[src/rtl/sdram_rd_ctrl_burst.sv]
// SDRAM read-path controller: ACTIVE, READ, capture after CAS latency, optional BST,
// PRECHARGE all, then an end pulse back to the arbiter. All outputs registered.
module sdram_rd_ctrl_burst #(
  parameter int DATA_W  = 16,
  parameter int BA_W    = 2,
  parameter int ROW_W   = 13,
  parameter int COL_W   = 9,
  parameter int CAS_LAT = 3,
  parameter int T_RCD   = 2,
  parameter int T_RP    = 2,
  parameter int BURST_W = COL_W + 1
) (
  input  logic                        sys_clk,
  input  logic                        sys_rst_n,
  input  logic                        init_end_i,
  input  logic                        rd_en_i,
  input  logic [BA_W+ROW_W+COL_W-1:0] rd_addr_i,
  input  logic [BURST_W-1:0]          rd_burst_len_i,
  input  logic [DATA_W-1:0]           rd_data_i,
  output logic                        rd_ack_o,
  output logic                        rd_end_o,
  output logic                        rd_busy_o,
  output logic [3:0]                  rd_cmd_o,
  output logic [BA_W-1:0]             rd_ba_o,
  output logic [ROW_W-1:0]            rd_addr_o,
  output logic [DATA_W-1:0]           rd_sdram_data_o,
  output logic                        rd_data_valid_o
);

  localparam logic [3:0] CMD_NOP = 4'b0111;
  localparam logic [3:0] CMD_ACT = 4'b0011;
  localparam logic [3:0] CMD_RD  = 4'b0101;
  localparam logic [3:0] CMD_BST = 4'b0110;
  localparam logic [3:0] CMD_PRE = 4'b0010;
  localparam int         CNT_W   = BURST_W + 2;
  localparam logic [BURST_W-1:0] FULL_PAGE = BURST_W'(1) << COL_W;

  typedef enum logic [2:0] {S_IDLE, S_ACT, S_TRCD, S_RD, S_DATA, S_PRE, S_TRP} state_t;

  state_t              r_state;
  logic [BURST_W-1:0]  r_cnt;
  logic [BURST_W-1:0]  r_len;
  logic [BA_W-1:0]     r_bank;
  logic [ROW_W-1:0]    r_row;
  logic [COL_W-1:0]    r_col;
  logic [3:0]          r_cmd;
  logic [BA_W-1:0]     r_ba;
  logic [ROW_W-1:0]    r_addr;
  logic                r_ack;
  logic                r_end;
  logic                r_busy;
  logic [DATA_W-1:0]   r_data;
  logic                r_valid;

  logic [CNT_W-1:0]    w_k1;
  logic [CNT_W-1:0]    w_len;
  logic                w_ack_nxt;
  logic                w_bst_nxt;
  logic                w_data_done;
  logic [ROW_W-1:0]    w_col_addr;
  logic [ROW_W-1:0]    w_pre_addr;

  // r_cnt in DATA holds k for cycle READ+k; decisions are made for cycle READ+k+1
  assign w_k1        = {2'b00, r_cnt} + CNT_W'(1);
  assign w_len       = {2'b00, r_len};
  assign w_ack_nxt   = (w_k1 >= CNT_W'(CAS_LAT)) && (w_k1 <= CNT_W'(CAS_LAT) + w_len - CNT_W'(1));
  assign w_bst_nxt   = (w_k1 == w_len) && (r_len != FULL_PAGE);
  assign w_data_done = (w_k1 == CNT_W'(CAS_LAT) + w_len);

  always_comb begin
    w_col_addr              = '0;
    w_col_addr[COL_W-1:0]   = r_col;
    w_col_addr[10]          = 1'b0;
    w_pre_addr              = '0;
    w_pre_addr[10]          = 1'b1;
  end

  always_ff @(posedge sys_clk or negedge sys_rst_n) begin
    if (!sys_rst_n) begin
      r_state <= S_IDLE;
      r_cnt   <= '0;
      r_len   <= '0;
      r_bank  <= '0;
      r_row   <= '0;
      r_col   <= '0;
      r_cmd   <= CMD_NOP;
      r_ba    <= '0;
      r_addr  <= '0;
      r_ack   <= 1'b0;
      r_end   <= 1'b0;
      r_busy  <= 1'b0;
    end else begin
      r_cmd  <= CMD_NOP;
      r_ack  <= 1'b0;
      r_end  <= 1'b0;
      r_busy <= 1'b1;
      case (r_state)
        S_IDLE: begin
          if (rd_en_i && init_end_i && (rd_burst_len_i != '0)) begin
            {r_bank, r_row, r_col} <= rd_addr_i;
            r_len   <= rd_burst_len_i;
            r_state <= S_ACT;
            r_cmd   <= CMD_ACT;
            r_ba    <= rd_addr_i[BA_W+ROW_W+COL_W-1 -: BA_W];
            r_addr  <= rd_addr_i[ROW_W+COL_W-1 -: ROW_W];
          end else begin
            r_busy <= 1'b0;
          end
        end
        S_ACT: begin
          if (T_RCD == 1) begin
            r_state <= S_RD;
            r_cmd   <= CMD_RD;
            r_addr  <= w_col_addr;
          end else begin
            r_state <= S_TRCD;
            r_cnt   <= BURST_W'(1);
          end
        end
        S_TRCD: begin
          if (r_cnt == BURST_W'(T_RCD - 1)) begin
            r_state <= S_RD;
            r_cmd   <= CMD_RD;
            r_addr  <= w_col_addr;
          end else begin
            r_cnt <= r_cnt + BURST_W'(1);
          end
        end
        S_RD: begin
          r_state <= S_DATA;
          r_cnt   <= BURST_W'(1);
          if (r_len == BURST_W'(1)) r_cmd <= CMD_BST;
        end
        S_DATA: begin
          if (w_data_done) begin
            r_state <= S_PRE;
            r_cmd   <= CMD_PRE;
            r_addr  <= w_pre_addr;
          end else begin
            r_cnt <= r_cnt + BURST_W'(1);
            r_ack <= w_ack_nxt;
            if (w_bst_nxt) r_cmd <= CMD_BST;
          end
        end
        S_PRE: begin
          r_state <= S_TRP;
          r_cnt   <= BURST_W'(1);
          r_end   <= (T_RP == 1);
        end
        S_TRP: begin
          if (r_cnt == BURST_W'(T_RP)) begin
            r_state <= S_IDLE;
            r_busy  <= 1'b0;
          end else begin
            r_cnt <= r_cnt + BURST_W'(1);
            r_end <= ((r_cnt + BURST_W'(1)) == BURST_W'(T_RP));
          end
        end
        default: begin
          r_state <= S_IDLE;
          r_busy  <= 1'b0;
        end
      endcase
    end
  end

  // Capture stage: the word present while ack is high is registered for the next cycle
  always_ff @(posedge sys_clk or negedge sys_rst_n) begin
    if (!sys_rst_n) begin
      r_data  <= '0;
      r_valid <= 1'b0;
    end else begin
      r_valid <= r_ack;
      if (r_ack) r_data <= rd_data_i;
    end
  end

  assign rd_ack_o        = r_ack;
  assign rd_end_o        = r_end;
  assign rd_busy_o       = r_busy;
  assign rd_cmd_o        = r_cmd;
  assign rd_ba_o         = r_ba;
  assign rd_addr_o       = r_addr;
  assign rd_sdram_data_o = r_data;
  assign rd_data_valid_o = r_valid;

endmodule

[config.mk]
export PLATFORM = ihp-sg13g2
export DESIGN_NAME = sdram_rd_ctrl_burst
export DESIGN_NICKNAME = d
export VERILOG_FILES = /design/src/rtl/sdram_rd_ctrl_burst.sv
export SDC_FILE = /design/constraint.sdc
export NUM_CORES = 1
export LEC_CHECK = 0
export BUFFER_PORTS_ARGS = -buffer_cell sg13g2_buf_2
export CORE_MARGIN = 24
export CORE_UTILIZATION = 56
export CTS_CLUSTER_SIZE = 5
export DETAILED_ROUTE_END_ITERATION = 6
export HOLD_SLACK_MARGIN = 0.06
export PLACE_DENSITY_LB_ADDON = 0.08
export SLEW_MARGIN = 20
export SYNTH_ARGS = -nofsm -noshare
export SYNTH_HDL_FRONTEND = slang
export SYNTH_SLANG_ARGS = --single-unit
[constraint.sdc]
create_clock -name sys_clk -period 2.5 [get_ports sys_clk]
set_input_delay 0.25 -clock sys_clk [delete_from_list [all_inputs] [get_ports sys_clk]]
set_output_delay 0.25 -clock sys_clk [all_outputs]
set_load 0.01 [all_outputs]
==> results of run 1 <==
==> routing by layer <==
layer   routed length (um)  up-vias
Metal1                   -     1933
Metal2                8070     1712
Metal3                7690       63
Metal4                 390        4
Metal5                   5        -
==> area by class of cell <==
cell class | instances | area, sq um
fill | 680 | 4450
multi-input combinational | 329 | 3700
sequential | 70 | 3430
timing repair buffer | 132 | 1130
clock buffer | 17 | 392
inverter | 30 | 163
clock inverter | 10 | 54.4
tie | 1 | 7.26
==> flip-flops by register name, indices dropped and copies added, names as in the netlist, 2 cells and up <==
signal and flops:
r_cnt 10, r_col 9, r_len 10, r_state 3, rd_addr_o 13, rd_ba_o 2
rd_cmd_o 3, rd_sdram_data_o 16
==> metrics by stage <==
| stage | util (%) | instance area (sq um) | setup WS, ps | power, W | hold slack [ps] |
|---|---|---|---|---|---|
| floorplan | - | 7760 | 646 | 0.00378 | 225 |
| detailed placement | 63.1 | 8420 | 270 | 0.00430 | 236 |
| global placement | 63.1 | 8420 | 337 | 0.00426 | 234 |
| CTS | 66.5 | 8870 | 244 | 0.00512 | 69.8 |
| global route | 66.6 | 8880 | 41.7 | 0.00542 | 60.3 |
| finish | 66.6 | 8880 | 228 | 0.00511 | 81.4 |
==> cell families (layout without fill, tap and decap cells) <==
kind of cell | Yosys count | after routing | share of synthesized area, %
compound gates | 95 | 95 | 12.5
xor+xnor | 19 | 19 | 3.55
buf+inv | 71 | 189 | 8.00
flops | 70 | 70 | 44.2
mux | 50 | 50 | 11.9
other cells | 1 | 1 | 0.0935
simple gates | 165 | 165 | 19.7
==> cell usage in the layout, fill, tap and decap left out, drive strengths merged <==
cell         instances
nand2               36
or2                  8
nor3                17
or4                  3
and2                 8
and4                 2
nand4                8
nand3               22
and3                 3
dfrbpq              70
inv                 40
nor4                11
nor2                29
mux4                 1
mux2                49
or3                  2
a22oi               17
nand3b               2
xor2                 6
a221oi               8
nor2b                8
nand2b               6
xnor2               13
a21o                10
a21oi               17
tielo                1
dlygate4sd3          1
buf                148
o21ai               43
==> critical path: cells and delay by family (launching register included) <==
family	cells	cell delay [ps]
simple gates	4	700
buf+inv	1	150
flops	1	250
compound gates	6	1050
==> power breakdown <==
part	total, W	internal, W	switching, W
combinational	0.00188	0.000854	0.00102
sequential	0.00243	0.00217	0.000253
clock	0.000808	0.000494	0.000313
==> timing repair <==
action | 4_1_cts | 5_1_grt
setup endpoints to repair | 0 | 0
hold buffers | 0 | 1
setup buffers | 0 | 0
endpoints found under the hold margin | 0 | 1
==> worst paths after layout <==
kind / startpoint / end / slack [ps] / cells after the start
worst max-delay path: r_cnt[1] / r_cnt[7] / 230 / 11
worst min-delay path: rd_addr_i[21] / rd_addr_o[12] / 80 / 3
worst max register to register: r_cnt[1] / r_cnt[7] / 230 / 11
worst min register to register: rd_ack_o / rd_data_valid_o / 250 / 0
max in group asynchronous: sys_rst_n / r_len[3] / 1670 / 4
min in group asynchronous: sys_rst_n / rd_addr_o[5] / 150 / 1
==> reports/results.tsv, run 1 <==
metric	value	unit
Die Footprint	0.0275	sq mm
Syn Inst Count	471	
Inst Count DP	561	
Well Taps	0	
Setup-failing EPs final	0	
DR pass1 iterations	4	
outcome	finished with violations	
Die H	166	um
worst stage delay on the critical path	350	ps
I/O pins	93	
Cell variety after synth	36	
Syn-to-layout area delta	14.4	%
CTS Buf Count	17	
initial antenna violation count	0	
critical setup path kind	reg2reg	
vias in the first global route	3869	
total clock sinks	70	
cell taking the most area after synthesis	dfrbpq_1	
P_leak	328	nW
largest net degree at the start of global routing	17	
hpwl dp	13.0	mm
Netlist Area Pre-Place	0.00776	sq mm
layout cell share with drive strength beyond 1	20.4	%
setup_tns	0	ps
starting DRC count in detailed routing	216	
Peak VDD IR	10.8	mV
Crit-path slowest cell	a221oi_1	
final non-filler cell total	589	
crit path time final	2270	ps
CTS tree	done	
Mapped Nets	525	
crit share post-route	90.9	%
CP Data Arrival Time	2480	ps
worst hold-check path type	in2reg	
syn avg cell area	16.5	sq um
critical path cell sequence	and3_2 > buf_1 > a21oi_1 > o21ai_1 > a21oi_1 > a221oi_1 > nor3_2 > a221oi_1 > nand2_2 > nor3_2 > a21o_1	
H-tree lvl count	4	
synth top area cells	dfrbpq_1 (44%), mux2_1 (11%), o21ai_1 (5.0%)	
final number of hold-violating endpoints	0	
Core Box Area	0.0133	sq mm
top-count cell post-synth	dfrbpq_1	
GR Util Metal3	13.3	%
Root Buffer	buf_4	
PortBufs	91	
first-pass GRT wire length	25.4	mm
CP Capture Type	register	
RSZ-0062 raised after global routing	false	
maximum clock insertion buffer count	2	
Post-synth top cells	dfrbpq_1 (70), mux2_1 (49), o21ai_1 (43), nand2_1 (34), inv_1 (30)	
GRT Overall Usage	7.94	%
Peak Freq	440	MHz
register area share after synthesis	44.2	%
vias	3712	
Metal2 global-route usage	18.8	%
Main synth FF type	dfrbpq_1	
max-fanout violation count	1	
power density over the cells	576	mW/mm^2
#FFs+latches synth	70	
Residual DRC	0	
GP Congestion	0.522	
busiest metal layer after global routing	Metal2	
later-pin clock latency in the skew report	340	ps
Initial Utilization	58.2	%
failing checks	max-fanout violations	
Row Count	30	
Slew headroom	85.5	%
crit start category	register	
gr ovfl total	0	
WL final	16.1	mm
ANT nets after route	0	
Synth top area share	44.2	%
Avg WL per Cell	27.4	um
Synthesis Warnings	1	
max-slew violations	0	
Slew @ Worst Pin	363	ps
die width	166	um
vias per cell	6.30	
Clock Skew	14.2	ps
Final #Nets	635	
# resized after CTS	0	
CTS clk-pin slew, worst paths	30	ps
ANT cells	0	
WP data required	2710	ps
crit path max fanout	8	
Max-cap violations	0	
global routing usage on Metal4	0.159	%
(Power assumes the default switching activity.)
==> run 2: changes to the inputs <==
--- a/config.mk
+++ b/config.mk
@@ -11,6 +11,7 @@
 export CTS_CLUSTER_SIZE = 5
 export DETAILED_ROUTE_END_ITERATION = 6
 export HOLD_SLACK_MARGIN = 0.06
+export MAX_ROUTING_LAYER = Metal4
 export PLACE_DENSITY_LB_ADDON = 0.08
 export SLEW_MARGIN = 20
 export SYNTH_ARGS = -nofsm -noshare
==> reports/results.tsv, run 2 (synthesis results as in run 1) <==
metric	value	unit	change
post-CTS setup buffers	0		unchanged
WL Metal2	8.10	mm	was 8.07 mm
failing checks	max-fanout violations		unchanged
Clock Skew	5.18	ps	was 14.2 ps
Setup-failing EPs final	0		unchanged
setup_tns	0	ps	unchanged
Slew headroom	85.3	%	was 85.5%
CP Data Arrival Time	2520	ps	was 2480 ps
CTS clk-pin slew, worst paths	30	ps	about the same
Core Box Area	0.0133	sq mm	unchanged
RSZ-0062 raised after global routing	false		unchanged
maximum clock insertion buffer count	2		unchanged
# resized after CTS	0		unchanged
Max-cap violations	0		unchanged
Initial Utilization	58.2	%	unchanged
crit share post-route	92.2	%	was 90.9%
Die Footprint	0.0275	sq mm	unchanged
Die H	166	um	unchanged
ANT nets after route	0		unchanged
largest net degree at the start of global routing	17		unchanged
DR pass1 iterations	4		unchanged
crit path time final	2300	ps	was 2270 ps
Peak Freq	434	MHz	was 440 MHz
initial antenna violation count	0		unchanged
vias	3744		was 3712
vias per cell	6.37		was 6.30
hpwl dp	13.0	mm	unchanged
first-pass GRT wire length	25.5	mm	was 25.4 mm
WL final	16.1	mm	about the same
Slew @ Worst Pin	368	ps	was 363 ps
layout cell share with drive strength beyond 1	20.4	%	about the same
CTS Buf Count	17		unchanged
die width	166	um	unchanged
max reg flops	16		unchanged
Metal3 Wirelength	7.69	mm	about the same
WP data required	2710	ps	about the same
H-tree lvl count	4		unchanged
max-fanout violation count	1		unchanged
leading cell types in the layout, fill and taps excluded	buf_2 (91), dfrbpq_1 (70), mux2_1 (49), o21ai_1 (43)		unchanged
CTS tree	done		unchanged
Avg WL per Cell	27.4	um	about the same
Row Count	30		unchanged
Residual DRC	0		unchanged
most common cell after layout, fill and taps aside	buf_2		unchanged
ANT cells	0		unchanged
total clock sinks	70		unchanged
crit path max fanout	8		unchanged
Metal4 WL post-DR	320	um	was 390 um
GRT Overall Usage	11.0	%	was 7.94%
P_leak	328	nW	about the same
hold_buf cts	0		unchanged
Final Util	66.5	%	was 66.6%
gr ovfl total	0		unchanged
pre-CTS worst setup slack	270	ps	unchanged
internal reg-to-reg setup slack	200	ps	was 230 ps
Well Taps	0		unchanged
PortBufs	91		unchanged
I/O pins	93		unchanged
power density over the cells	578	mW/mm^2	was 576 mW/mm^2
Peak VDD IR	10.8	mV	about the same
starting DRC count in detailed routing	235		was 216
Final #Nets	634		was 635
outcome	finished with violations		unchanged
CP Capture Type	register		unchanged
later-pin clock latency in the skew report	330	ps	was 340 ps
crit start category	register		unchanged
worst hold-check path type	in2reg		unchanged
Root Buffer	buf_4		unchanged
Syn-to-layout area delta	14.2	%	was 14.4%
max-slew violations	0		unchanged
vias in the first global route	3903		was 3869
final number of hold-violating endpoints	0		unchanged
final worst slack	196	ps	was 228 ps
critical setup path kind	reg2reg		unchanged
GP Congestion	0.647		was 0.522
## run 2: cell types whose count changed in the layout (fill, tap and decap cells not counted)
cell and delta:
dlygate4sd3_1 -1
## run 2: per-layer routing
metal	part of all wire, %	track usage (%)	vias up
Metal1	-	-	1931
Metal3	48	13.3	74
Metal2	50	18.9	1739
Metal5	0	-	-
Metal4	2.0	0.159	0
## run 2: layout make-up
cell class              count  area (sq um)
clock inverters            10          54.4
repair buffers            131          1120
flip-flops and latches     70          3430
fillers                   686          4470
multi-input cells         329          3700
inverters                  30           163
clock buffers              17           392
tie cells                   1          7.26
## run 2: final timing paths
path	startpoint	cells after the start	endpoint
min in group asynchronous	sys_rst_n	1	r_col[0]
setup reg to reg	r_cnt[1]	11	r_cnt[7]
max in group asynchronous	sys_rst_n	4	r_len[2]
setup / recovery	r_cnt[1]	11	r_cnt[7]
hold / removal	rd_addr_i[21]	3	rd_addr_o[12]
hold reg to reg	rd_ack_o	0	rd_data_valid_o
## run 2: worst max-delay path, cell delays in order (launching register included)
cell and delay (ps):
dfrbpq_1 250, and3_2 220, buf_1 160, a21oi_1 110, o21ai_1 160, a21oi_1 100
a221oi_1 250, nor3_2 100, a221oi_1 360, nand2_2 280, nor3_2 110, a21o_1 90
## run 2: where the power goes
group          switching, W  total (W)  internal [W]
logic               0.00103    0.00189      0.000854
registers          0.000256    0.00243       0.00217
clock network      0.000313   0.000807      0.000494
## run 2: stage by stage
step,hold WS [ps],power (W),area (sq um),cells
after CTS,69.8,0.00512,8870,588
after detailed placement,236,0.00430,8420,561
after floorplan,225,0.00378,7760,471
final,83.6,0.00512,8870,588
after global placement,234,0.00426,8420,561
after global routing,60.1,0.00542,8870,588
